Note: the PDK is modified. The flow below ran on IHP SG13G2 with a modified .lib file, in which the cells' delays, pin capacitances and power were randomly rescaled. The results are therefore not those of the original IHP SG13G2. The other PDK files (.lef, .gds, wire RC) are unchanged.

[src/rtl/lcd_capture_if.sv]
// Panel-side video bus into lcd_capture and the captured-pixel bus out of it.
// The capture block is the slave; the panel/consumer side is the master.
interface lcd_capture_if;
    logic       vid_clk;
    logic       vid_hsync;
    logic       vid_vsync;
    logic       vid_den;
    logic [5:0] vid_red;
    logic [5:0] vid_green;
    logic [5:0] vid_blue;

    logic       pix_valid;
    logic [9:0] pix_x;
    logic [8:0] pix_y;
    logic [5:0] pix_red;
    logic [5:0] pix_green;
    logic [5:0] pix_blue;
    logic       frame_start;
    logic       line_end;
    logic       locked;
    logic       overflow;

    modport master (
        output vid_clk, vid_hsync, vid_vsync, vid_den, vid_red, vid_green, vid_blue,
        input  pix_valid, pix_x, pix_y, pix_red, pix_green, pix_blue,
        input  frame_start, line_end, locked, overflow
    );

    modport slave (
        input  vid_clk, vid_hsync, vid_vsync, vid_den, vid_red, vid_green, vid_blue,
        output pix_valid, pix_x, pix_y, pix_red, pix_green, pix_blue,
        output frame_start, line_end, locked, overflow
    );
endinterface

[src/rtl/lcd_capture.sv]
// Samples an asynchronous RGB666 parallel panel bus into the CLOCK_50 domain and
// emits one strobe per active pixel with its column/row, plus frame health flags.
module lcd_capture #(
    parameter int H_ACTIVE = 640,
    parameter int V_ACTIVE = 480
) (
    input  logic         CLOCK_50,
    input  logic         rst_n,
    lcd_capture_if.slave vid
);
    localparam logic [10:0] H_LIM = 11'(H_ACTIVE);
    localparam logic [9:0]  V_LIM = 10'(V_ACTIVE);

    typedef enum logic [1:0] {IDLE, FRAME, LINE} state_t;

    // Whole bus goes through one 2-flop synchronizer so a pixel event sees
    // clock, syncs and colour from the same stage-2 sample.
    logic [21:0] sync1, sync2;
    logic        clk_d;
    logic        pix_evt;
    logic        s_hs, s_vs, s_den;
    logic [17:0] s_rgb;

    always_ff @(posedge CLOCK_50 or negedge rst_n) begin
        if (!rst_n) begin
            sync1 <= '0;
            sync2 <= '0;
            clk_d <= 1'b0;
        end else begin
            sync1 <= {vid.vid_clk, vid.vid_hsync, vid.vid_vsync, vid.vid_den,
                      vid.vid_red, vid.vid_green, vid.vid_blue};
            sync2 <= sync1;
            clk_d <= sync2[21];
        end
    end

    assign pix_evt = sync2[21] & ~clk_d;
    assign s_hs    = sync2[20];
    assign s_vs    = sync2[19];
    assign s_den   = sync2[18];
    assign s_rgb   = sync2[17:0];

    state_t     state_q, state_n;
    logic [9:0] x_cnt;
    logic [8:0] y_cnt;
    logic       vs_prev, hs_prev, frame_bad;
    logic       vs_fall, hs_fall;
    logic       start_frame, end_line, take, abort;
    logic       in_range, line_full, frame_full;

    logic       pv, fs, le, lk, ov;
    logic [9:0] px;
    logic [8:0] py;
    logic [5:0] pr, pg, pb;

    // Sync edges are judged between consecutive pixel events, not CLOCK_50 cycles.
    assign vs_fall    = pix_evt & vs_prev & ~s_vs;
    assign hs_fall    = pix_evt & hs_prev & ~s_hs;
    assign in_range   = ({1'b0, x_cnt} < H_LIM) && ({1'b0, y_cnt} < V_LIM);
    assign line_full  = ({1'b0, x_cnt} == H_LIM);
    assign frame_full = ({1'b0, y_cnt} == V_LIM);

    always_ff @(posedge CLOCK_50 or negedge rst_n) begin
        if (!rst_n) state_q <= IDLE;
        else        state_q <= state_n;
    end

    // vsync always wins, so a coincident den fall never produces line_end.
    always_comb begin
        state_n     = state_q;
        start_frame = 1'b0;
        end_line    = 1'b0;
        take        = 1'b0;
        abort       = 1'b0;
        if (pix_evt) begin
            case (state_q)
                IDLE: begin
                    if (vs_fall) begin
                        state_n     = FRAME;
                        start_frame = 1'b1;
                    end
                end
                FRAME: begin
                    if (vs_fall) begin
                        start_frame = 1'b1;
                    end else if (s_den) begin
                        state_n = LINE;
                        take    = 1'b1;
                    end
                end
                LINE: begin
                    if (vs_fall) begin
                        state_n     = FRAME;
                        start_frame = 1'b1;
                        abort       = 1'b1;
                    end else if (!s_den || hs_fall) begin
                        state_n  = FRAME;
                        end_line = 1'b1;
                    end else begin
                        take = 1'b1;
                    end
                end
                default: state_n = IDLE;
            endcase
        end
    end

    always_ff @(posedge CLOCK_50 or negedge rst_n) begin
        if (!rst_n) begin
            vs_prev   <= 1'b0;
            hs_prev   <= 1'b0;
            x_cnt     <= '0;
            y_cnt     <= '0;
            frame_bad <= 1'b0;
            pv        <= 1'b0;
            fs        <= 1'b0;
            le        <= 1'b0;
            lk        <= 1'b0;
            ov        <= 1'b0;
            px        <= '0;
            py        <= '0;
            pr        <= '0;
            pg        <= '0;
            pb        <= '0;
        end else begin
            pv <= 1'b0;
            fs <= 1'b0;
            le <= 1'b0;
            if (pix_evt) begin
                vs_prev <= s_vs;
                hs_prev <= s_hs;
            end
            if (start_frame) begin
                fs        <= 1'b1;
                lk        <= (state_q != IDLE) && !abort && !frame_bad && frame_full;
                ov        <= 1'b0;
                frame_bad <= 1'b0;
                x_cnt     <= '0;
                y_cnt     <= '0;
                px        <= '0;
                py        <= '0;
            end else if (end_line) begin
                le    <= 1'b1;
                x_cnt <= '0;
                y_cnt <= (y_cnt == 9'h1FF) ? y_cnt : y_cnt + 9'd1;
                if (!line_full) frame_bad <= 1'b1;
            end else if (take) begin
                x_cnt <= (x_cnt == 10'h3FF) ? x_cnt : x_cnt + 10'd1;
                if (in_range) begin
                    pv <= 1'b1;
                    px <= x_cnt;
                    py <= y_cnt;
                    pr <= s_rgb[17:12];
                    pg <= s_rgb[11:6];
                    pb <= s_rgb[5:0];
                end else begin
                    ov        <= 1'b1;
                    frame_bad <= 1'b1;
                end
            end
        end
    end

    assign vid.pix_valid   = pv;
    assign vid.pix_x       = px;
    assign vid.pix_y       = py;
    assign vid.pix_red     = pr;
    assign vid.pix_green   = pg;
    assign vid.pix_blue    = pb;
    assign vid.frame_start = fs;
    assign vid.line_end    = le;
    assign vid.locked      = lk;
    assign vid.overflow    = ov;
endmodule

[src/flat_wrapper.sv]
// flat-port wrapper written by rule: the top's interface ports become plain ports
module lcd_capture_flat 
#(
    parameter int H_ACTIVE = 640,
    parameter int V_ACTIVE = 480
)
  (CLOCK_50, rst_n, vid_vid_clk, vid_vid_hsync, vid_vid_vsync, vid_vid_den, vid_vid_red, vid_vid_green, vid_vid_blue, vid_pix_valid, vid_pix_x, vid_pix_y, vid_pix_red, vid_pix_green, vid_pix_blue, vid_frame_start, vid_line_end, vid_locked, vid_overflow);
  lcd_capture_if vid_i ();
  input  logic CLOCK_50;
  input  logic rst_n;
  input wire logic [$bits(vid_i.vid_clk)-1:0] vid_vid_clk;
  input wire logic [$bits(vid_i.vid_hsync)-1:0] vid_vid_hsync;
  input wire logic [$bits(vid_i.vid_vsync)-1:0] vid_vid_vsync;
  input wire logic [$bits(vid_i.vid_den)-1:0] vid_vid_den;
  input wire logic [$bits(vid_i.vid_red)-1:0] vid_vid_red;
  input wire logic [$bits(vid_i.vid_green)-1:0] vid_vid_green;
  input wire logic [$bits(vid_i.vid_blue)-1:0] vid_vid_blue;
  output wire logic [$bits(vid_i.pix_valid)-1:0] vid_pix_valid;
  output wire logic [$bits(vid_i.pix_x)-1:0] vid_pix_x;
  output wire logic [$bits(vid_i.pix_y)-1:0] vid_pix_y;
  output wire logic [$bits(vid_i.pix_red)-1:0] vid_pix_red;
  output wire logic [$bits(vid_i.pix_green)-1:0] vid_pix_green;
  output wire logic [$bits(vid_i.pix_blue)-1:0] vid_pix_blue;
  output wire logic [$bits(vid_i.frame_start)-1:0] vid_frame_start;
  output wire logic [$bits(vid_i.line_end)-1:0] vid_line_end;
  output wire logic [$bits(vid_i.locked)-1:0] vid_locked;
  output wire logic [$bits(vid_i.overflow)-1:0] vid_overflow;
  assign vid_i.vid_clk = vid_vid_clk;
  assign vid_i.vid_hsync = vid_vid_hsync;
  assign vid_i.vid_vsync = vid_vid_vsync;
  assign vid_i.vid_den = vid_vid_den;
  assign vid_i.vid_red = vid_vid_red;
  assign vid_i.vid_green = vid_vid_green;
  assign vid_i.vid_blue = vid_vid_blue;
  assign vid_pix_valid = vid_i.pix_valid;
  assign vid_pix_x = vid_i.pix_x;
  assign vid_pix_y = vid_i.pix_y;
  assign vid_pix_red = vid_i.pix_red;
  assign vid_pix_green = vid_i.pix_green;
  assign vid_pix_blue = vid_i.pix_blue;
  assign vid_frame_start = vid_i.frame_start;
  assign vid_line_end = vid_i.line_end;
  assign vid_locked = vid_i.locked;
  assign vid_overflow = vid_i.overflow;
  lcd_capture #(.H_ACTIVE(H_ACTIVE), .V_ACTIVE(V_ACTIVE)) u_core (.CLOCK_50(CLOCK_50), .rst_n(rst_n), .vid(vid_i));
endmodule
[config.mk]
export PLATFORM = ihp-sg13g2
export DESIGN_NAME = lcd_capture_flat
export DESIGN_NICKNAME = d
export VERILOG_FILES = /design/src/rtl/lcd_capture_if.sv /design/src/rtl/lcd_capture.sv /design/src/flat_wrapper.sv
export SDC_FILE = /design/constraint.sdc
export NUM_CORES = 1
export LEC_CHECK = 0
export ABC_AREA = 1
export BUFFER_PORTS_ARGS = -buffer_cell sg13g2_buf_4
export CAP_MARGIN = 10
export CORE_ASPECT_RATIO = 0.7
export CORE_UTILIZATION = 44
export DETAILED_ROUTE_END_ITERATION = 8
export LIB_FILES = /design/modified/sg13g2_stdcell_typ_1p20V_25C.lib
export PLACE_DENSITY = 0.69
export SLEW_MARGIN = 40
export SYNTH_ARGS = -nofsm -noshare
export SYNTH_HDL_FRONTEND = slang
export SYNTH_SLANG_ARGS = --single-unit
[constraint.sdc]
create_clock -name CLOCK_50 -period 2.8 [get_ports CLOCK_50]
set_clock_uncertainty 0.15 [all_clocks]
set_input_delay 0.28 -clock CLOCK_50 [delete_from_list [all_inputs] [get_ports CLOCK_50]]
set_output_delay 0.28 -clock CLOCK_50 [all_outputs]
set_load 0.03 [all_outputs]
[ihp-sg13g2_excerpts/config.mk]
# From ihp-sg13g2/config.mk (excerpt)
# A value set with ?= is a default, which the design's own settings replace.
export DONT_USE_CELLS += \
sg13g2_lgcp_1 \
sg13g2_sighold \
sg13g2_slgcp_1 \
sg13g2_dfrbp_2
export CORE_MARGIN ?= 17.5
export PLACE_DENSITY ?= 0.65
export MIN_ROUTING_LAYER    ?= Metal2
export MAX_ROUTING_LAYER    ?= Metal5
[ihp-sg13g2_excerpts/tech.lef]
# From ihp-sg13g2/lef/sg13g2_tech.lef (excerpt)
LAYER Metal1
  TYPE ROUTING ;
  DIRECTION HORIZONTAL ;
  PITCH 0.42 ;
  WIDTH 0.16 ;
END Metal1
LAYER Metal2
  TYPE ROUTING ;
  DIRECTION VERTICAL ;
  PITCH 0.48 ;
  WIDTH 0.20 ;
END Metal2
LAYER Metal3
  TYPE ROUTING ;
  DIRECTION HORIZONTAL ;
  PITCH 0.42 ;
  WIDTH 0.20 ;
END Metal3
LAYER Metal4
  TYPE ROUTING ;
  DIRECTION VERTICAL ;
  PITCH 0.48 ;
  WIDTH 0.20 ;
END Metal4
LAYER Metal5
  TYPE ROUTING ;
  DIRECTION HORIZONTAL ;
  PITCH 0.42 ;
  WIDTH 0.20 ;
END Metal5
# From ihp-sg13g2/lef/sg13g2_stdcell.lef (excerpt)
SITE CoreSite
  CLASS CORE ;
  SIZE 0.48 BY 3.78 ;
END CoreSite
[ihp-sg13g2_excerpts/setRC.tcl]
# From ihp-sg13g2/setRC.tcl (excerpt)
# kohm/um and pF/um, for estimates until the routed wires are extracted.
set_layer_rc -layer Metal2 -resistance 2.53519E-03 -capacitance 1.69121E-04
set_layer_rc -layer Metal3 -resistance 1.54329E-03 -capacitance 1.82832E-04
set_layer_rc -layer Metal4 -resistance 6.31424E-04 -capacitance 1.66454E-04
set_layer_rc -layer Metal5 -resistance 6.84051E-04 -capacitance 8.57431E-05
set_wire_rc -signal -resistance 2.07259E-03 -capacitance 1.73072E-04
set_wire_rc -clock -resistance 2.48603E-03 -capacitance 1.44812E-04
[ihp-sg13g2_excerpts/modified/cells.lib]
/* modified .lib: these are not the original PDK's values */
/* Excerpt of the modified library that the flow read. Cells: for some kinds of gate, the type with
   the most total area after synthesis of run 1. Some cells of the worst setup path after synthesis
   of run 1 are included. Some of that path's arcs have their delay table, with only the index
   points near the path's slews and loads. The other tables are samples, cut to their first index
   points. Everything else is left out. */
/* /design/modified/sg13g2_stdcell_typ_1p20V_25C.lib (modified) */
library (sg13g2_stdcell_typ_1p20V_25C) {
  delay_model : table_lookup;
  capacitive_load_unit (1,pf);
  leakage_power_unit : "1pW";
  time_unit : "1ns";
  voltage_unit : "1V";
  nom_voltage : 1.2;
  power_lut_template (POWER_7x7ds1) {
    variable_1 : input_transition_time;
    variable_2 : total_output_net_capacitance;
  }
  lu_table_template (TIMING_DELAY_7x7ds1) {
    variable_1 : input_net_transition;
    variable_2 : total_output_net_capacitance;
  }
  power_lut_template (passive_POWER_7x1ds1) {
    variable_1 : input_transition_time;
  }
  cell (sg13g2_a21oi_1) {
    area : 9.072;
    cell_leakage_power : 272.455;
    pin (Y) {
      direction : "output";
      function : "!((A1*A2)+B1)";
      max_capacitance : 0.3;
    }
    pin (A1) {
      direction : "input";
      capacitance : 0.00259197;
      rise_capacitance : 0.00256789;
      fall_capacitance : 0.00261605;
    }
    pin (A2) {
      direction : "input";
      capacitance : 0.00262256;
      rise_capacitance : 0.00266241;
      fall_capacitance : 0.00258272;
    }
    pin (B1) {
      direction : "input";
      capacitance : 0.00247533;
      rise_capacitance : 0.00253597;
      fall_capacitance : 0.0024147;
    }
  }
  cell (sg13g2_a21oi_2) {
    area : 14.5152;
    pin (Y) {
      direction : "output";
      function : "!((A1*A2)+B1)";
      max_capacitance : 0.6;
      timing () {
        related_pin : "A1";
        timing_sense : negative_unate;
        timing_type : combinational;
        cell_rise (TIMING_DELAY_7x7ds1) {
          index_1 ("0.0186, 0.0966");
          index_2 ("0.001, 0.0468, 0.078");
          values ( \
            "0.0392741, 0.164238, 0.247482", \
            "0.0619141, 0.194022, 0.277688" \
          );
        }
      }
    }
    pin (A1) {
      direction : "input";
      capacitance : 0.00499921;
      rise_capacitance : 0.00495197;
      fall_capacitance : 0.00504645;
    }
    pin (A2) {
      direction : "input";
      capacitance : 0.00522904;
      rise_capacitance : 0.00530737;
      fall_capacitance : 0.00515071;
    }
    pin (B1) {
      direction : "input";
      capacitance : 0.00485049;
      rise_capacitance : 0.00497222;
      fall_capacitance : 0.00472876;
    }
  }
  cell (sg13g2_buf_8) {
    area : 23.5872;
    cell_leakage_power : 1059.82;
    pin (X) {
      direction : "output";
      function : "A";
      max_capacitance : 2.4;
      timing () {
        related_pin : "A";
        timing_sense : positive_unate;
        timing_type : combinational;
        cell_fall (TIMING_DELAY_7x7ds1) {
          index_1 ("0.0186, 0.0966");
          index_2 ("0.001, 0.1872, 0.312");
          values ( \
            "0.0851051, 0.173588, 0.221808", \
            "0.135267, 0.225384, 0.273684" \
          );
        }
      }
    }
    pin (A) {
      direction : "input";
      capacitance : 0.00967933;
      rise_capacitance : 0.009841;
      fall_capacitance : 0.00951767;
    }
  }
  cell (sg13g2_dfrbpq_1) {
    area : 48.9888;
    cell_leakage_power : 969.98;
    pin (Q) {
      direction : "output";
      function : "IQ";
      max_capacitance : 0.3;
      timing () {
        related_pin : "CLK";
        timing_sense : non_unate;
        timing_type : rising_edge;
        cell_rise (TIMING_DELAY_7x7ds1) {
          index_1 ("0.0186, 0.0966, 0.174");
          index_2 ("0.001, 0.0234, 0.039");
          values ( \
            "0.164128, 0.232634, 0.278116", \
            "0.203577, 0.272687, 0.318291", \
            "0.23053, 0.299513, 0.345105" \
          );
        }
      }
    }
    pin (CLK) {
      direction : "input";
      capacitance : 0.00315744;
      rise_capacitance : 0.00338506;
      fall_capacitance : 0.00289187;
      internal_power () {
        rise_power (passive_POWER_7x1ds1) {
          index_1 ("0.0186, 0.0966");
          values ( \
            "0.0134771, 0.0130058" \
          );
        }
      }
    }
    pin (D) {
      direction : "input";
      capacitance : 0.00161837;
      rise_capacitance : 0.00160686;
      fall_capacitance : 0.00162988;
    }
    pin (RESET_B) {
      direction : "input";
      capacitance : 0.00579879;
      rise_capacitance : 0.00581011;
      fall_capacitance : 0.00578935;
    }
    ff (IQ,IQN) {
      clear : "RESET_B'";
      clocked_on : "CLK";
      next_state : "D";
    }
  }
  cell (sg13g2_inv_1) {
    area : 5.4432;
    cell_leakage_power : 85.0543;
    pin (Y) {
      direction : "output";
      function : "!(A)";
      max_capacitance : 0.3;
    }
    pin (A) {
      direction : "input";
      capacitance : 0.00298215;
      rise_capacitance : 0.00303597;
      fall_capacitance : 0.00292834;
    }
  }
  cell (sg13g2_inv_4) {
    area : 10.8864;
    pin (Y) {
      direction : "output";
      function : "!(A)";
      max_capacitance : 1.2;
      timing () {
        related_pin : "A";
        timing_sense : negative_unate;
        timing_type : combinational;
        cell_fall (TIMING_DELAY_7x7ds1) {
          index_1 ("0.0186, 0.0966, 0.174");
          index_2 ("0.001, 0.0936, 0.156");
          values ( \
            "0.0243969, 0.108171, 0.160414", \
            "0.0479705, 0.176515, 0.233349", \
            "0.0599009, 0.227441, 0.294551" \
          );
        }
      }
    }
    pin (A) {
      direction : "input";
      capacitance : 0.0116699;
      rise_capacitance : 0.0118792;
      fall_capacitance : 0.0114606;
    }
  }
  cell (sg13g2_mux2_1) {
    area : 18.144;
    cell_leakage_power : 581.36;
    pin (X) {
      direction : "output";
      function : "(!S*A0)+(S*A1)";
      max_capacitance : 0.3;
      timing () {
        related_pin : "A0";
        timing_sense : positive_unate;
        timing_type : combinational;
        cell_rise (TIMING_DELAY_7x7ds1) {
          index_1 ("0.0186, 0.0966, 0.174");
          index_2 ("0.001, 0.0234, 0.039");
          values ( \
            "0.0754296, 0.142855, 0.185236", \
            "0.109336, 0.177079, 0.219553", \
            "0.13241, 0.201005, 0.243615" \
          );
        }
      }
    }
    pin (A0) {
      direction : "input";
      capacitance : 0.00228005;
      rise_capacitance : 0.00231487;
      fall_capacitance : 0.00224523;
    }
    pin (A1) {
      direction : "input";
      capacitance : 0.00236538;
      rise_capacitance : 0.00240006;
      fall_capacitance : 0.0023307;
    }
    pin (S) {
      direction : "input";
      capacitance : 0.00414125;
      rise_capacitance : 0.0041792;
      fall_capacitance : 0.0041033;
    }
  }
  cell (sg13g2_nand2_1) {
    area : 7.2576;
    cell_leakage_power : 116.994;
    pin (Y) {
      direction : "output";
      function : "!(A*B)";
      max_capacitance : 0.3;
      internal_power () {
        related_pin : "B";
        rise_power (POWER_7x7ds1) {
          index_1 ("0.0186, 0.0966");
          index_2 ("0.001, 0.0234, 0.039");
          values ( \
            "0.00239769, 0.00257904, 0.0025487", \
            "0.00221017, 0.00241171, 0.0024181" \
          );
        }
      }
    }
    pin (A) {
      direction : "input";
      capacitance : 0.0023376;
      rise_capacitance : 0.00237139;
      fall_capacitance : 0.00230382;
    }
    pin (B) {
      direction : "input";
      capacitance : 0.00241228;
      rise_capacitance : 0.00250778;
      fall_capacitance : 0.00231676;
    }
  }
  cell (sg13g2_nand2_2) {
    area : 10.8864;
    pin (Y) {
      direction : "output";
      function : "!(A*B)";
      max_capacitance : 0.6;
      timing () {
        related_pin : "A";
        timing_sense : negative_unate;
        timing_type : combinational;
        cell_fall (TIMING_DELAY_7x7ds1) {
          index_1 ("0.0966, 0.174, 0.3294");
          index_2 ("0.001, 0.0468");
          values ( \
            "0.0442844, 0.154595", \
            "0.0550181, 0.187317", \
            "0.0694653, 0.238799" \
          );
        }
      }
    }
    pin (A) {
      direction : "input";
      capacitance : 0.00452921;
      rise_capacitance : 0.00460422;
      fall_capacitance : 0.00445421;
    }
    pin (B) {
      direction : "input";
      capacitance : 0.00462764;
      rise_capacitance : 0.00482137;
      fall_capacitance : 0.0044339;
    }
  }
  cell (sg13g2_nor2_1) {
    area : 7.2576;
    cell_leakage_power : 160.872;
    pin (Y) {
      direction : "output";
      function : "!(A+B)";
      max_capacitance : 0.3;
      timing () {
        related_pin : "A";
        timing_sense : negative_unate;
        timing_type : combinational;
        cell_rise (TIMING_DELAY_7x7ds1) {
          index_1 ("0.0186, 0.0966, 0.174");
          index_2 ("0.001, 0.0234");
          values ( \
            "0.0520154, 0.214417", \
            "0.0813571, 0.25301", \
            "0.0973003, 0.286683" \
          );
        }
      }
    }
    pin (A) {
      direction : "input";
      capacitance : 0.00282783;
      rise_capacitance : 0.00280133;
      fall_capacitance : 0.00285434;
    }
    pin (B) {
      direction : "input";
      capacitance : 0.00271473;
      rise_capacitance : 0.00278328;
      fall_capacitance : 0.00264617;
    }
  }
  cell (sg13g2_o21ai_1) {
    area : 9.072;
    cell_leakage_power : 160.833;
    pin (Y) {
      direction : "output";
      function : "!((A1+A2)*B1)";
      max_capacitance : 0.3;
      timing () {
        related_pin : "A2";
        timing_sense : negative_unate;
        timing_type : combinational;
        cell_rise (TIMING_DELAY_7x7ds1) {
          index_1 ("0.0186, 0.0966");
          index_2 ("0.001, 0.0234, 0.039");
          values ( \
            "0.0660867, 0.244491, 0.365822", \
            "0.0993241, 0.284751, 0.406479" \
          );
        }
      }
      internal_power () {
        related_pin : "B1";
        rise_power (POWER_7x7ds1) {
          index_1 ("0.0186, 0.0966, 0.174");
          index_2 ("0.001, 0.0234");
          values ( \
            "0.00179519, 0.00233957", \
            "0.00163261, 0.00208938", \
            "0.00178979, 0.00193604" \
          );
        }
      }
    }
    pin (A1) {
      direction : "input";
      capacitance : 0.00333783;
      rise_capacitance : 0.00342954;
      fall_capacitance : 0.00324613;
    }
    pin (A2) {
      direction : "input";
      capacitance : 0.00330719;
      rise_capacitance : 0.00349226;
      fall_capacitance : 0.00312212;
    }
    pin (B1) {
      direction : "input";
      capacitance : 0.00317753;
      rise_capacitance : 0.00326662;
      fall_capacitance : 0.00308844;
    }
  }
  cell (sg13g2_xnor2_1) {
    area : 14.5152;
    cell_leakage_power : 405.115;
    pin (Y) {
      direction : "output";
      function : "!(A^B)";
      max_capacitance : 0.3;
      timing () {
        related_pin : "A";
        timing_sense : non_unate;
        timing_type : combinational;
        cell_rise (TIMING_DELAY_7x7ds1) {
          index_1 ("0.0186, 0.0966, 0.174");
          index_2 ("0.001, 0.0234");
          values ( \
            "0.0859458, 0.294536", \
            "0.129462, 0.345361", \
            "0.156495, 0.38926" \
          );
        }
      }
    }
    pin (A) {
      direction : "input";
      capacitance : 0.00460987;
      rise_capacitance : 0.00463708;
      fall_capacitance : 0.00458265;
    }
    pin (B) {
      direction : "input";
      capacitance : 0.00417241;
      rise_capacitance : 0.00418988;
      fall_capacitance : 0.00415495;
    }
  }
}
(results with the modified .lib)
# Word-level counts from Yosys, hierarchy flattened
# Cells that the tools add are included.
# W data, S select, Z words.
[op_classes]
add_sub_neg = 2
magnitude_cmp = 2
n_bitwise = 10
muxes = 50
n_reduce_logical = 22
n_eq_ne = 16
[ops]
columns = ["operator", "count"]
rows = [
  ["$mux W10", 8],
  ["$mux W9", 7],
  ["$mux W1", 28],
  ["$eq A10 B10 Y1 const B", 2],
  ["$eq A9 B9 Y1 const B", 2],
  ["$add A10 B1 Y10 const B", 1],
  ["$lt A10 B10 Y1 const B", 1],
  ["$mux W2", 5],
  ["$ne A2 B1 Y1 const B", 5],
  ["$add A9 B1 Y9 const B", 1],
  ["$lt A9 B9 Y1 const B", 1],
  ["$ne A3 B1 Y1 const B", 3],
  ["$reduce_and A3 Y1", 3],
  ["$reduce_bool A2 Y1", 4],
  ["$pmux W2 S3", 1],
  ["$and A1 B1 Y1", 5],
  ["$not A1 Y1", 5],
  ["$reduce_and A5 Y1", 1],
  ["$logic_and A1 B1 Y1", 4],
  ["$reduce_and A2 Y1", 2],
  ["$reduce_and A4 Y1", 1],
  ["$logic_not A1 Y1", 3],
  ["$ne A3 B2 Y1 const B", 1],
  ["$reduce_bool A3 Y1", 1],
  ["7 further kinds", 7],
]
[word_totals]
output_inout_bits = 42
reg_bits = 111
in_bits = 24
elab_cells = 121

# Depth between registers and ports, before layout
# Gate-level depths: netlist of run 1.
[depth]
word_depth = 12
depth_mapped = 12
mapped_depth_nobuf = 11

# Worst setup path after synthesis of run 1
# Ideal clock, no wire load.
[synth_timing]
path_kind = "reg-to-reg"
from = "register u_core.clk_d"
to = "register u_core.pb[0], in the netlist u_core.vid.pix_blue[0]"
t_required_ns = 2.514
arrival_ns = 1.049
setup_ns = 0.136
period_less_slack_ns = 1.335
path_buffers = 3
slack_ns = 1.465
stages_incl_launch_ff = 11
cell_sequence = "dfrbpq_1 nand2b_2 buf_8 inv_4 nand2_2 nand4_1 a21oi_2 nand2_2 buf_8 buf_16 o21ai_1"
[synth_between]
elab_chain_cells = 11
elab_cells_between_ends = 22
classes_between = "mux (12); bitwise (8); reduce/logical (2)"
[synth_lines]
columns = ["element", "line_no", "text"]
rows = [
  ["start: declaration", "lcd_capture.sv:19", "logic clk_d;"],
  ["start signal: assignment", "lcd_capture.sv:33", "clk_d <= sync2[21];"],
  ["$not A1 Y1 *", "lcd_capture.sv:37", "assign pix_evt = sync2[21] & ~clk_d;"],
  ["$and A1 B1 Y1 *", "lcd_capture.sv:37", ""],
  ["$and A1 B1 Y1 (2 in series)", "lcd_capture.sv:58", "assign hs_fall = pix_evt & hs_prev & ~s_hs;"],
  ["$logic_or A1 B1 Y1", "lcd_capture.sv:96", "end else if (!s_den || hs_fall) begin"],
  ["$mux W1", "lcd_capture.sv:96", ""],
  ["$mux W1", "lcd_capture.sv:92", "if (vs_fall) begin"],
  ["$mux W1", "lcd_capture.sv:76", "case (state_q)"],
  ["$mux W1", "lcd_capture.sv:75", "if (pix_evt) begin"],
  ["$not A1 Y1 (no source line)", "--", ""],
  ["$reduce_and A4 Y1 (no source line) *", "--", ""],
  ["end signal: assignment", "lcd_capture.sv:155", "pb <= s_rgb[5:0];"],
  ["end: declaration", "lcd_capture.sv:54", "logic [5:0] pr, pg, pb;"],
]
# Mark *: on every way between the ends. The rest lies on a longest branch, timed or not.
# A chain may end at the register's enable or synchronous reset.

# Worst setup path after layout of run 1
[layout_timing]
from = "register u_core.clk_d"
to = "register u_core.pr[3], in the netlist u_core.vid.pix_red[3]"
[layout_between]
elab_chain_cells = 11
elab_cells_between_ends = 22
classes_between = "mux (12); bitwise (8); reduce/logical (2)"
[layout_lines]
columns = ["element", "line_no", "text"]
rows = [
  ["$not A1 Y1 *", "lcd_capture.sv:37", ""],
  ["$and A1 B1 Y1 *", "lcd_capture.sv:37", ""],
  ["$and A1 B1 Y1 (2 in series)", "lcd_capture.sv:58", ""],
  ["$logic_or A1 B1 Y1", "lcd_capture.sv:96", ""],
  ["$mux W1", "lcd_capture.sv:96", ""],
  ["$mux W1", "lcd_capture.sv:92", ""],
  ["$mux W1", "lcd_capture.sv:76", ""],
  ["$mux W1", "lcd_capture.sv:75", ""],
  ["$not A1 Y1 (no source line)", "--", ""],
  ["$reduce_and A4 Y1 (no source line) *", "--", ""],
  ["end signal: assignment", "lcd_capture.sv:153", "pr <= s_rgb[17:12];"],
  ["end: declaration", "lcd_capture.sv:54", ""],
]
# Marks and branches as above.

# Cells and area after synthesis of run 1, for the excerpt's cell types
[synth_cells_by_type]
columns = ["lib_cell", "count", "area_um2"]
rows = [
  ["dfrbpq_1", 111, 5437.8],
  ["nand2_1", 86, 624.2],
  ["o21ai_1", 23, 208.7],
  ["inv_1", 36, 196.0],
  ["a21oi_1", 19, 172.4],
  ["nor2_1", 18, 130.6],
  ["buf_8", 4, 94.3],
  ["nand2_2", 5, 54.4],
  ["xnor2_1", 3, 43.5],
  ["inv_4", 3, 32.7],
  ["a21oi_2", 2, 29.0],
  ["mux2_1", 1, 18.1],
  ["other types (13)", 81, 851.0],
  ["total", 392, 7892.6],
]

# Worst setup path after synthesis of run 1, arc by arc
# Ideal clock, no wire load.
[synth_path_start]
path_kind = "reg-to-reg"
launch_clk_at_ns = 0.0000
[synth_path_arcs]
columns = ["lib_cell", "arc", "edge_in_out", "in_slew_ns", "load_cap_pF", "cell_delay_ns"]
rows = [
  ["dfrbpq_1", "CLK to Q", "rise to rise", 0.0000, 0.0018, 0.1572],
  ["nand2b_2", "A_N to Y", "rise to rise", 0.0213, 0.0098, 0.0750],
  ["buf_8", "A to X", "rise to rise", 0.0346, 0.0352, 0.1040],
  ["inv_4", "A to Y", "rise to fall", 0.0426, 0.0071, 0.0381],
  ["nand2_2", "A to Y", "fall to rise", 0.0239, 0.0166, 0.0408],
  ["nand4_1", "A to Y", "rise to fall", 0.0464, 0.0050, 0.0903],
  ["a21oi_2", "A1 to Y", "fall to rise", 0.0905, 0.0246, 0.1278],
  ["nand2_2", "A to Y", "rise to fall", 0.1179, 0.0124, 0.0763],
  ["buf_8", "A to X", "fall to fall", 0.0590, 0.0724, 0.1454],
  ["buf_16", "A to X", "fall to fall", 0.0585, 0.0312, 0.1181],
  ["o21ai_1", "A2 to Y", "fall to rise", 0.0313, 0.0016, 0.0764],
]
[synth_capture]
arrival_ns = 1.0494
t_required_ns = 2.5141
slack_ns = 1.4647

(results with the modified .lib)
==> results of run 1 <==
==> registers in the layout (all words and copies together), names as in the netlist, 2 cells and up <==
name,count
u_core.vid.pix_blue,6
u_core.vid.pix_y,9
u_core.x_cnt,10
u_core.state_q,2
u_core.y_cnt,9
u_core.vid.pix_green,6
u_core.vid.pix_x,10
u_core.sync2,22
u_core.sync1,22
u_core.vid.pix_red,6
==> critical path: cells and delay by family (launching register included) <==
family          cells  cell delay [ns]
compound gates      3             0.41
simple gates        3             0.33
flops               1             0.19
buf+inv             4             0.64
==> report_power, final <==
part | switching (mW) | internal, mW
logic | 0.312 | 0.297
clock network | 0.456 | 1.06
registers | 0.0926 | 2.93
total | 0.861 | 4.29
==> cell usage after synthesis, drive strengths merged, types with 3 or more instances <==
| cell type | number |
|---|---|
| nand2b | 8 |
| dfrbpq | 111 |
| nand3 | 39 |
| buf | 14 |
| nand4 | 9 |
| a21oi | 21 |
| xnor2 | 3 |
| o21ai | 23 |
| inv | 39 |
| nor2b | 6 |
| nor3 | 6 |
| nand2 | 91 |
| nor2 | 18 |
==> layout by cell type, fill, tap and decap left out, types with 2 or more instances in the layout <==
| master | instances |
|---|---|
| sg13g2_xnor2_1 | 3 |
| sg13g2_nor2b_1 | 6 |
| sg13g2_nor3_1 | 6 |
| sg13g2_nor2_1 | 18 |
| sg13g2_nand3_1 | 39 |
| sg13g2_dfrbpq_1 | 111 |
| sg13g2_nand2_1 | 86 |
| sg13g2_a21oi_1 | 19 |
| sg13g2_inv_1 | 37 |
| sg13g2_buf_1 | 35 |
| sg13g2_nand2_2 | 5 |
| sg13g2_buf_16 | 16 |
| sg13g2_dlygate4sd3_1 | 22 |
| sg13g2_nand4_1 | 9 |
| sg13g2_inv_4 | 3 |
| sg13g2_nand2b_1 | 7 |
| sg13g2_o21ai_1 | 23 |
| sg13g2_buf_2 | 2 |
| sg13g2_a21oi_2 | 2 |
| sg13g2_buf_4 | 65 |
==> cell families (layout without fill, tap and decap cells) <==
| group | Yosys count | count (layout) |
|---|---|---|
| AOI/OAI and AO/OA | 44 | 44 |
| xor gates and xnor gates | 4 | 4 |
| buffers and inverters | 53 | 181 |
| DFF | 111 | 111 |
| muxes | 1 | 1 |
| and+or+nand+nor | 179 | 179 |
==> through the flow <==
step	hold slack [ns]	setup slack (ns)	power, mW
2_1_floorplan	0.04373	1.465	3.362
3_3_place_gp	0.04420	1.068	3.633
3_5_place_dp	0.04440	0.9680	3.652
4_1_cts	0.05169	0.9401	5.193
5_1_grt	0.05606	0.6994	5.314
6_report	0.05552	0.9415	5.155
==> layer usage <==
metal	part of all wire, %	wire (µm)	GRT usage, %	up-vias
Metal1	-	-	-	1616
Metal5	0	0	0	-
Metal4	1.7	205	0.06303	0
Metal2	56	6937	15.85	1301
Metal3	42	5210	9.320	47
==> cell type report <==
cell class | instances | area (µm²) | share of cell area, %
Sequential cell | 111 | 5438 | 54.63
Multi-Input combinational cell | 228 | 1958 | 19.67
Timing Repair Buffer | 124 | 1575 | 15.82
Clock buffer | 17 | 749.3 | 7.528
Inverter | 39 | 228.6 | 2.297
Clock inverter | 1 | 5.443 | 0.05468
==> worst paths after layout <==
path	start	end	slack, ns	depth (start not counted)
max	u_core.clk_d$_DFF_PN0_	u_core.vid.pix_red[3]$_DFFE_PN0P_	0.94	10
min in group asynchronous	rst_n	u_core.sync2[11]$_DFF_PN0_	0.15	2
min	u_core.sync1[3]$_DFF_PN0_	u_core.sync2[3]$_DFF_PN0_	0.06	0
max reg2reg	u_core.clk_d$_DFF_PN0_	u_core.vid.pix_red[3]$_DFFE_PN0P_	0.94	10
max in group asynchronous	rst_n	u_core.vid.pix_y[3]$_DFFE_PN0P_	1.81	3
min reg2reg	u_core.sync1[3]$_DFF_PN0_	u_core.sync2[3]$_DFF_PN0_	0.06	0
==> PnR_summary.wiki, run 1 <==
{| class="wikitable"
! Metric !! Value
|-
| Delay of the slowest cell on the worst path || 0.20 ns
|-
| Count of input and output buffers || 65
|-
| Final hold violation count || 0
|-
| Number of standard cells after synthesis || roughly 390
|-
| Startpoint type of the worst setup path || flop
|-
| Tap cell count || 0
|-
| Total standard cell area after synthesis || about 7900 µm²
|-
| Pins over their fanout limit || 1
|-
| # Max-Cap Violations || 0
|-
| Maximum clock insertion buffer count || 2
|-
| Number of cells after detailed placement || between 400 and 500
|-
| Height of the chip || 147.1 µm
|-
| Count of buffers added by post-CTS timing repair for setup || 0
|-
| Slew Viols, Final || 0
|-
| Routed length per placed instance || about 24 µm
|-
| Placed instance area || 8840 µm²
|-
| Number of nets still failing antenna checks after routing || 0
|-
| Run status || finished with violations
|-
| Clock sink count || 111
|-
| Via density || around 5.7
|-
| Worst-case vdd ir drop || 6.989 mV
|-
| Total nets after synthesis || 416
|-
| Final Instance Area || about 10000 µm²
|-
| Crit Path Class || reg2reg
|-
| Drt pass-1 iters || 4
|-
| Drc violations || 0
|-
| Number of antenna diodes || 0
|-
| Fraction of synthesized cell area taken by the top area cell type || roughly 70%
|-
| CTS resizes || 0
|-
| Sort of element at the end of the critical path || flop
|-
| Leakage power summed over all cells || 706.7 nW
|-
| F_max || 0.5381 GHz
|-
| Clock-pin transition on the worst setup and hold timing paths || 0.04 ns
|-
| Floorplan die width || 195.1 µm
|-
| Yosys reg bits || 111
|-
| Ys flop type || sg13g2_dfrbpq_1
|-
| Complex-gate fraction of the synthesized area || approximately 5.2%
|-
| Library cell used as clock root buffer || sg13g2_buf_8
|-
| Xor and xnor fraction of the mapped netlist area || 0.7356%
|-
| First-iteration detailed-routing DRC count || between 150 and 200
|-
| # nets final || 545
|-
| Area share of and/or/nand/nor cells after synthesis || a little under a fifth
|-
| Max-Slew Margin vs Limit || 86.20%
|-
| Filler cell count || ~910
|-
| Clock buffers created by TritonCTS || 17
|-
| Number of distinct library cells after synthesis || 25
|-
| Synthesis-to-layout area growth || 26.11%
|-
| Placeable Area || 17470 µm²
|-
| Fraction of the yosys area taken by sequential cells || 68.90%
|-
| Number of warnings printed during yosys synthesis || 1
|-
| Worst-Margin Slew || 0.3461 ns
|-
| Number of global-route vias before repair || 3075
|-
| Crit-path slowest cell || sg13g2_buf_1
|-
| Via total after detailed routing || 2964
|-
| Fraction of final layout cells with drive strength greater than 1 || 18.27%
|-
| Post-layout utilization of the core || 56.98%
|-
| Synthesized area per cell || 20.13 µm²
|-
| Total congestion overflow || 0
|-
| Maximum number of pins on one net before global-route repair || 17
|-
| H-Tree Depth || 4
|-
| Share of the clock period used by the worst path after layout || ~66%
|-
| Failing checks || fanout limit
|-
| Post-Layout Cell Count || 520
|-
| Cell chain of the critical path || nand2b_2, inv_4, a21oi_1, nand2_2, a21oi_2, nand2_2, buf_1, buf_1, buf_1, o21ai_1
|-
| Fin Setup TNS || 0 ns
|-
| Classification of the worst-slack hold path || reg2reg
|-
| Final GP Congestion || 0.4814
|-
| Largest area contributor in the netlist || sg13g2_dfrbpq_1
|-
| Wire length of the first global-routing pass || 20020 µm
|-
| Total Routed Length || 12350 µm
|-
| Endpoint required time on the critical path || a little under 3 ns
|-
| GR Util All Layers || about 6.1%
|-
| Boundary Pins || 66
|-
| Min Tclk post-route || 1.858 ns
|-
| HPWL after detailed placement || 9277 µm
|-
| Top area cells in the synthesized netlist || sg13g2_dfrbpq_1 69%, sg13g2_nand2_1 7.9%, sg13g2_nand3_1 4.5%, sg13g2_o21ai_1 2.6%, sg13g2_inv_1 2.5%
|-
| Num rows || 29
|-
| Initial standard-cell utilization of the core || 45.18%
|-
| Maximum fanout along the worst path || 8
|-
| Number of buffers inserted by hold repair at cts || 22
|-
| Unrepaired setup endpoints after global routing || false
|-
| Number of setup violations in the final report || 0
|-
| WP data arrival || 2.00 ns
|-
| Number of antenna violations at the first check in global routing || 0
|-
| Mux contribution to synthesized area || less than 1%
|-
| Cell type with the highest occurrence count on the critical path || sg13g2_buf_1
|-
| Latest clock arrival within the worst-skew pair || between 0.4 and 0.5 ns
|-
| Die Footprint || 28690 µm²
|-
| Power per unit of standard cell area || around 520 nW/µm²
|-
| Largest family of logic cells by synthesized area || simple AND/OR/NAND/NOR gates
|-
| TritonCTS clock tree || built
|}
Note: power is estimated with default switching activity, not from simulation.
==> run 2, diff against run 1 <==
--- a/config.mk
+++ b/config.mk
@@ -12,7 +12,7 @@
 export CORE_UTILIZATION = 44
 export DETAILED_ROUTE_END_ITERATION = 8
 export LIB_FILES = /design/modified/sg13g2_stdcell_typ_1p20V_25C.lib
-export PLACE_DENSITY = 0.69
+export PLACE_DENSITY = 0.72
 export SLEW_MARGIN = 40
 export SYNTH_ARGS = -nofsm -noshare
 export SYNTH_HDL_FRONTEND = slang
==> constraint.sdc (replaced) <==
create_clock -name CLOCK_50 -period 1.7 [get_ports CLOCK_50]
set_clock_uncertainty 0.15 [all_clocks]
set_input_delay 0.17 -clock CLOCK_50 [delete_from_list [all_inputs] [get_ports CLOCK_50]]
set_output_delay 0.17 -clock CLOCK_50 [all_outputs]
set_load 0.03 [all_outputs]
(results with the modified .lib)
==> run 2 against run 1 <==
Net effect: the run still ends with fanout limit unresolved; first-iteration DRC count grew 18%; power grew 66%; maximum frequency grew 20%; sequential share of layout area shrank 0.94 points; combinational power grew 69%; utilization grew 1.0 points; die area is the same; clock power grew 66%; setup slack lost 0.79 ns; sequential cell count is the same; critical endpoint is now u_core.x_cnt[8]$_DFFE_PN0P_.
==> PnR_summary.wiki, run 2 (same netlist as run 1, synthesis figures left out) <==
{| class="wikitable"
! Metric !! Value
|-
| Number of nets still failing antenna checks after routing || 0 (unchanged)
|-
| Via total after detailed routing || 3029 (was 2964)
|-
| Floorplan die width || 195.1 µm (unchanged)
|-
| Most frequent standard cell in the layout excluding fill and tap cells || sg13g2_dfrbpq_1 (unchanged)
|-
| Number of global-route vias before repair || 3212 (was 3075)
|-
| H-Tree Depth || 4 (unchanged)
|-
| Via density || 5.672 (was 5.700)
|-
| Maximum number of pins on one net before global-route repair || 17 (unchanged)
|-
| Pins over their fanout limit || 1 (unchanged)
|-
| Top library cells by usage in the layout, fill and taps aside || 111 x sg13g2_dfrbpq_1, 86 x sg13g2_nand2_1, 68 x sg13g2_buf_4 (was 111 x sg13g2_dfrbpq_1, 86 x sg13g2_nand2_1, 65 x sg13g2_buf_4)
|-
| Power per unit of standard cell area || 842.4 nW/µm² (was 517.9 nW/µm²)
|-
| Sort of element at the end of the critical path || flop (unchanged)
|-
| Total congestion overflow || 0 (unchanged)
|-
| Maximum clock insertion buffer count || 2 (unchanged)
|-
| Tap cell count || 0 (unchanged)
|-
| Classification of the worst-slack hold path || reg2reg (unchanged)
|-
| WP data arrival || 1.73 ns (was 2.00 ns)
|-
| Worst-Margin Slew || 0.3408 ns (was 0.3461 ns)
|-
| Fraction of final layout cells with drive strength greater than 1 || 20.41% (was 18.27%)
|-
| Num rows || 29 (unchanged)
|-
| Library cell used as clock root buffer || sg13g2_buf_8 (unchanged)
|-
| Boundary Pins || 66 (unchanged)
|-
| Cell chain of the critical path || nand2b_2, nor2_1, nor2b_1, nand2_2, a21oi_2, buf_1, nand2_2, buf_1, nand3_1, nand2_1 (was nand2b_2, inv_4, a21oi_1, nand2_2, a21oi_2, nand2_2, buf_1, buf_1, buf_1, o21ai_1)
|-
| Clock sink count || 111 (unchanged)
|-
| Total Routed Length || 12660 µm (was 12350 µm)
|-
| Slew Viols, Final || 0 (unchanged)
|-
| Endpoint required time on the critical path || 1.88 ns (was 2.94 ns)
|-
| Startpoint type of the worst setup path || flop (unchanged)
|-
| Height of the chip || 147.1 µm (unchanged)
|-
| Drt pass-1 iters || 4 (unchanged)
|-
| Initial standard-cell utilization of the core || 45.18% (unchanged)
|-
| Part of the power in combinational logic || 12.1% (was 11.8%)
|-
| Number of antenna violations at the first check in global routing || 0 (unchanged)
|-
| Failing checks || fanout limit (unchanged)
|-
| Switching Share || 16.86% (was 16.70%)
|-
| Final GP Congestion || 0.4816 (was 0.4814)
|-
| Wire length of the first global-routing pass || 20560 µm (was 20020 µm)
|-
| # Max-Cap Violations || 0 (unchanged)
|-
| Flop pwr share || 58.3% (was 58.7%)
|-
| HPWL after detailed placement || 9561 µm (was 9277 µm)
|-
| # nets final || 559 (was 545)
|-
| Crit Path Class || reg2reg (unchanged)
|-
| Crit-path slowest cell || sg13g2_buf_1 (unchanged)
|-
| Final worst hold slack || 0.05410 ns (was 0.05552 ns)
|-
| Leakage power summed over all cells || 704.8 nW (was 706.7 nW)
|-
| Die Footprint || 28690 µm² (unchanged)
|-
| Clock buffers created by TritonCTS || 17 (unchanged)
|-
| Filler cell count || 872 (was 913)
|-
| Number of setup violations in the final report || 0 (unchanged)
|-
| Routed length per placed instance || 23.70 µm (was 23.76 µm)
|-
| Maximum fanout along the worst path || 8 (unchanged)
|-
| Latest clock arrival within the worst-skew pair || 0.45 ns (was 0.44 ns)
|-
| Number of antenna diodes || 0 (unchanged)
|-
| Largest registers ranked by flip-flop count || u_core.sync1 (22), u_core.sync2 (22) (unchanged)
|-
| Drc violations || 0 (unchanged)
|-
| TritonCTS clock tree || built (unchanged)
|-
| Share of the clock period used by the worst path after layout || 91.15% (was 66.37%)
|-
| First-iteration detailed-routing DRC count || 186 (was 158)
|-
| Max-Slew Margin vs Limit || 86.41% (was 86.20%)
|-
| Int Power || 7.093 mW (was 4.293 mW)
|-
| Min Tclk post-route || 1.550 ns (was 1.858 ns)
|-
| Final hold violation count || 0 (unchanged)
|-
| Clock-pin transition on the worst setup and hold timing paths || 0.05 ns (was 0.04 ns)
|-
| Placeable Area || 17470 µm² (unchanged)
|-
| F_max || 0.6453 GHz (was 0.5381 GHz)
|-
| GR Util All Layers || 6.317% (was 6.106%)
|-
| Synthesis-to-layout area growth || 28.32% (was 26.11%)
|-
| Worst-case vdd ir drop || 11.66 mV (was 6.989 mV)
|-
| Post-layout utilization of the core || 57.98% (was 56.98%)
|-
| Fraction of power consumed by the clock network || 29.5% (about the same)
|-
| Net switching power figure || 1.438 mW (was 0.8606 mW)
|-
| Delay of the slowest cell on the worst path || 0.24 ns (was 0.20 ns)
|-
| Count of input and output buffers || 65 (unchanged)
|-
| Run status || finished with violations (unchanged)
|}
## run 2: changes by cell type in the layout (fill, tap and decap cells not counted), moves of 2 or more
| cell | previous run | this run |
|---|---|---|
| sg13g2_buf_2 | 2 | 8 |
| sg13g2_buf_1 | 35 | 38 |
| sg13g2_buf_4 | 65 | 68 |
| sg13g2_nor2b_1 | 6 | 4 |
| sg13g2_nor2b_2 | 0 | 2 |
## run 2: worst max-delay path, delay by kind of cell (launching register included)
family | cells | cell delay (ns)
flip-flops | 1 | 0.19
AND/OR/NAND/NOR | 7 | 0.62
buffers and inverters | 2 | 0.39
AO/OA/AOI/OAI | 1 | 0.08
## run 2: layout make-up
class	count	area [µm²]	share of cell area, %
Clock buffer	17	749.3	7.399
Clock inverter	1	5.443	0.05374
Inverter	39	230.4	2.275
Multi-Input combinational cell	228	1970	19.46
Sequential cell	111	5438	53.69
Timing Repair Buffer	138	1735	17.13
## run 2: worst paths after layout
| kind | start | end | depth (start not counted) | slack, ns |
|---|---|---|---|---|
| max | u_core.clk_d$_DFF_PN0_ | u_core.x_cnt[8]$_DFFE_PN0P_ | 10 | 0.15 |
| min | u_core.sync1[18]$_DFF_PN0_ | u_core.sync2[18]$_DFF_PN0_ | 0 | 0.05 |
| max reg2reg | u_core.clk_d$_DFF_PN0_ | u_core.x_cnt[8]$_DFFE_PN0P_ | 10 | 0.15 |
| min reg2reg | u_core.sync1[18]$_DFF_PN0_ | u_core.sync2[18]$_DFF_PN0_ | 0 | 0.05 |
| max in group asynchronous | rst_n | u_core.sync2[21]$_DFF_PN0_ | 5 | 0.25 |
| min in group asynchronous | rst_n | u_core.vid.pix_red[2]$_DFFE_PN0P_ | 2 | 0.36 |
## run 2: layer usage
| metal | routed length [µm] | global-route usage (%) | vias up |
|---|---|---|---|
| Metal3 | 5549 | 10.06 | 41 |
| Metal5 | 0 | 0 | - |
| Metal2 | 6977 | 15.92 | 1347 |
| Metal4 | 128 | 0 | 0 |
| Metal1 | - | - | 1641 |
## run 2: metrics by stage
stage                     setup slack, ns  std cells  instance area, µm²  TNS (ns)  total power [mW]
after floorplan                    0.3647        392                7893         0             5.538
after global placement             0.1068        489                8934         0             5.999
after detailed placement          0.06985        490                8941         0             6.025
after CTS                         0.03373        531               10070         0             8.581
after global routing             -0.01144        534               10130  -0.01226             8.801
final                              0.1504        534               10130         0             8.532
## run 2: power by group through the flow
stage,Combinational (mW),Clock [mW],Sequential (mW)
final,1.03,2.52,4.98
after global routing,1.12,2.67,5.01
after CTS,1.03,2.57,4.98
after detailed placement,0.990,0,5.04
after global placement,0.969,0,5.03
after floorplan,0.342,0,5.20
## run 2: timing repair
item	CTS	global route
hold buffers	23	0
hold endpoints to repair	23	0
setup buffers	0	3
resized for setup	0	11
endpoints found under the setup margin	0	35
==> run 3, diff against run 2 <==
--- a/config.mk
+++ b/config.mk
@@ -13,6 +13,7 @@
 export DETAILED_ROUTE_END_ITERATION = 8
 export LIB_FILES = /design/modified/sg13g2_stdcell_typ_1p20V_25C.lib
 export PLACE_DENSITY = 0.72
+export REMOVE_ABC_BUFFERS = 1
 export SLEW_MARGIN = 40
 export SYNTH_ARGS = -nofsm -noshare
 export SYNTH_HDL_FRONTEND = slang
(results with the modified .lib)
==> run 3 against run 2 <==
Net effect: the flow still finishes with violations (fanout limit); maximum frequency is 1.9% lower; utilization did not move; die area is the same; largest cell class unchanged; power is essentially flat; sequential cell count is the same; highest routed layer unchanged.
==> PnR_summary.wiki, run 3 (same netlist as run 1, synthesis figures left out) <==
{| class="wikitable"
! Metric !! Value
|-
| Crit-path slowest cell || sg13g2_dfrbpq_1 (was sg13g2_buf_1)
|-
| Drt pass-1 iters || 5 (was 4)
|-
| Worst-case vdd ir drop || 16.02 mV (was 11.66 mV)
|-
| Slew Viols, Final || 0 (unchanged)
|-
| Routed length per placed instance || 23.19 µm (was 23.70 µm)
|-
| Boundary Pins || 66 (unchanged)
|-
| Library cell used as clock root buffer || sg13g2_buf_8 (unchanged)
|-
| Num rows || 29 (unchanged)
|-
| Combined flip-flop and latch cell area || 5438 µm² (unchanged)
|-
| Overall Power || 8.532 mW (about the same)
|-
| Endpoint required time on the critical path || 1.87 ns (was 1.88 ns)
|-
| Clock sink count || 111 (unchanged)
|-
| Die Footprint || 28690 µm² (unchanged)
|-
| Startpoint type of the worst setup path || flop (unchanged)
|-
| Run status || finished with violations (unchanged)
|-
| # nets final || 557 (was 559)
|-
| Maximum clock insertion buffer count || 2 (unchanged)
|-
| Total Routed Length || 12340 µm (was 12660 µm)
|-
| Clock buffers created by TritonCTS || 17 (unchanged)
|-
| Wire length of the first global-routing pass || 20220 µm (was 20560 µm)
|-
| TritonCTS clock tree || built (unchanged)
|-
| Min Tclk post-route || 1.580 ns (was 1.550 ns)
|-
| # Max-Cap Violations || 0 (unchanged)
|-
| DP Worst Slack || 0.09986 ns (was 0.06985 ns)
|-
| Share of the clock period used by the worst path after layout || 92.92% (was 91.15%)
|-
| Most frequent standard cell in the layout excluding fill and tap cells || sg13g2_dfrbpq_1 (unchanged)
|-
| Tap cell count || 0 (unchanged)
|-
| Number of nets still failing antenna checks after routing || 0 (unchanged)
|-
| Synthesis-to-layout area growth || 28.32% (unchanged)
|-
| Placeable Area || 17470 µm² (unchanged)
|-
| Max-Slew Margin vs Limit || 87.32% (was 86.41%)
|-
| Floorplan die width || 195.1 µm (unchanged)
|-
| Worst-Margin Slew || 0.3180 ns (was 0.3408 ns)
|-
| Count of input and output buffers || 65 (unchanged)
|-
| Maximum number of pins on one net before global-route repair || 17 (unchanged)
|-
| Number of setup violations in the final report || 0 (unchanged)
|-
| Number of antenna violations at the first check in global routing || 0 (unchanged)
|-
| Number of antenna diodes || 0 (unchanged)
|-
| Power per unit of standard cell area || 842.4 nW/µm² (about the same)
|-
| HPWL after detailed placement || 8976 µm (was 9561 µm)
|-
| Final GP Congestion || 0.4705 (was 0.4816)
|-
| F_max || 0.6331 GHz (was 0.6453 GHz)
|-
| Via density || 5.711 (was 5.672)
|-
| Clock-pin transition on the worst setup and hold timing paths || 0.05 ns (about the same)
|-
| Cell class contributing the biggest share of worst-path delay || simple AND/OR/NAND/NOR gates (unchanged)
|-
| Drc violations || 0 (unchanged)
|-
| Largest registers ranked by flip-flop count || u_core.sync1 (22), u_core.sync2 (22) (unchanged)
|-
| Fin Setup TNS || 0 ns (unchanged)
|-
| WP data arrival || 1.75 ns (was 1.73 ns)
|-
| Latest clock arrival within the worst-skew pair || 0.45 ns (about the same)
|-
| Total congestion overflow || 0 (unchanged)
|-
| Crit Path Class || reg2reg (unchanged)
|-
| Post-Layout Cell Count || 532 (was 534)
|-
| H-Tree Depth || 4 (unchanged)
|-
| Fraction of final layout cells with drive strength greater than 1 || 21.05% (was 20.41%)
|-
| Leakage power summed over all cells || 708.7 nW (was 704.8 nW)
|-
| Number of global-route vias before repair || 3129 (was 3212)
|-
| Failing checks || fanout limit (unchanged)
|-
| Buffers and inverters on the worst path || 2 (unchanged)
|-
| Filler cell count || 864 (was 872)
|-
| Area of the multi-input gates || 1967 µm² (was 1970 µm²)
|-
| Sort of element at the end of the critical path || flop (unchanged)
|-
| Final setup margin || 0.1204 ns (was 0.1504 ns)
|-
| Height of the chip || 147.1 µm (unchanged)
|-
| Number of cells after detailed placement || 491 (was 490)
|-
| Via total after detailed routing || 3038 (was 3029)
|-
| Initial standard-cell utilization of the core || 45.18% (unchanged)
|-
| GR Util All Layers || 6.136% (was 6.317%)
|-
| Maximum fanout along the worst path || 7 (was 8)
|-
| Pins over their fanout limit || 1 (unchanged)
|-
| Classification of the worst-slack hold path || reg2reg (unchanged)
|-
| Cell chain of the critical path || nand2_1, nor2b_2, nand3_1, inv_1, a21oi_2, buf_1, a21oi_1, nor2b_1 (was nand2b_2, nor2_1, nor2b_1, nand2_2, a21oi_2, buf_1, nand2_2, buf_1, nand3_1, nand2_1)
|-
| Final hold violation count || 0 (unchanged)
|-
| First-iteration detailed-routing DRC count || 152 (was 186)
|-
| Delay of the slowest cell on the worst path || 0.25 ns (was 0.24 ns)
|-
| Top library cells by usage in the layout, fill and taps aside || 111 x sg13g2_dfrbpq_1, 86 x sg13g2_nand2_1, 70 x sg13g2_buf_4 (was 111 x sg13g2_dfrbpq_1, 86 x sg13g2_nand2_1, 68 x sg13g2_buf_4)
|-
| Count of buffers added by post-CTS timing repair for setup || 0 (unchanged)
|}
## run 3: changes by cell type in the layout (fill, tap and decap cells not counted), sizes merged
cell	previous run	this run
buf	132	130
## run 3: worst register-to-register path, stage by stage (launching register included)
cell and delay, ns:
sg13g2_dfrbpq_1 0.25, sg13g2_nand2_1 0.14, sg13g2_nor2b_2 0.14, sg13g2_nand3_1 0.12, sg13g2_inv_1 0.14, sg13g2_a21oi_2 0.13
sg13g2_buf_1 0.17, sg13g2_a21oi_1 0.08, sg13g2_nor2b_1 0.13
## run 3: final cells by class
cell class	instances	share of cell area (%)
Timing Repair Buffer	136	17.14
Multi-Input combinational cell	228	19.42
Sequential cell	111	53.69
Clock inverter	1	0.05374
Clock buffer	17	7.399
Inverter	39	2.293
## run 3: power by group
group | switching (mW) | total, mW | internal [mW]
Combinational | 0.513 | 1.02 | 0.511
Sequential | 0.152 | 4.98 | 4.83
Clock | 0.770 | 2.53 | 1.76
Total | 1.44 | 8.53 | 7.10
## run 3: stage by stage
step / util, % / area [µm²] / hold WS, ns
6_report: 57.98 / 10130 / 0.05733
5_1_grt: 57.98 / 10130 / 0.04940
4_1_cts: 57.89 / 10110 / 0.04218
3_5_place_dp: 51.42 / 8983 / 0.04440
3_3_place_gp: 51.42 / 8983 / 0.04426
2_1_floorplan: - / 7624 / 0.04373
## run 3: per-layer routing
layer | up-vias | track usage [%] | routed length [µm]
Metal1 | 1641 | - | -
Metal2 | 1331 | 17.18 | 7219
Metal3 | 66 | 8.477 | 4772
Metal4 | 0 | 0 | 342
Metal5 | - | 0 | 0
## run 3: path summary, 6_finish.rpt
path	startpoint	to	slack, ns	cells past startpoint
min reg2reg	u_core.sync1[13]$_DFF_PN0_	u_core.sync2[13]$_DFF_PN0_	0.06	0
min	u_core.sync1[13]$_DFF_PN0_	u_core.sync2[13]$_DFF_PN0_	0.06	0
max reg2reg	u_core.y_cnt[0]$_DFFE_PN0P_	u_core.y_cnt[2]$_DFFE_PN0P_	0.12	8
min in group asynchronous	rst_n	u_core.sync1[5]$_DFF_PN0_	0.48	3
max in group asynchronous	rst_n	u_core.vid.pix_green[1]$_DFFE_PN0P_	0.41	4
max	u_core.y_cnt[0]$_DFFE_PN0P_	u_core.y_cnt[2]$_DFFE_PN0P_	0.12	8
## run 3: repair_timing
action | 4_1_cts | 5_1_grt
hold endpoints to repair | 24 | 0
hold buffers | 23 | 0
resized for setup | 0 | 5
setup endpoints to repair | 0 | 15
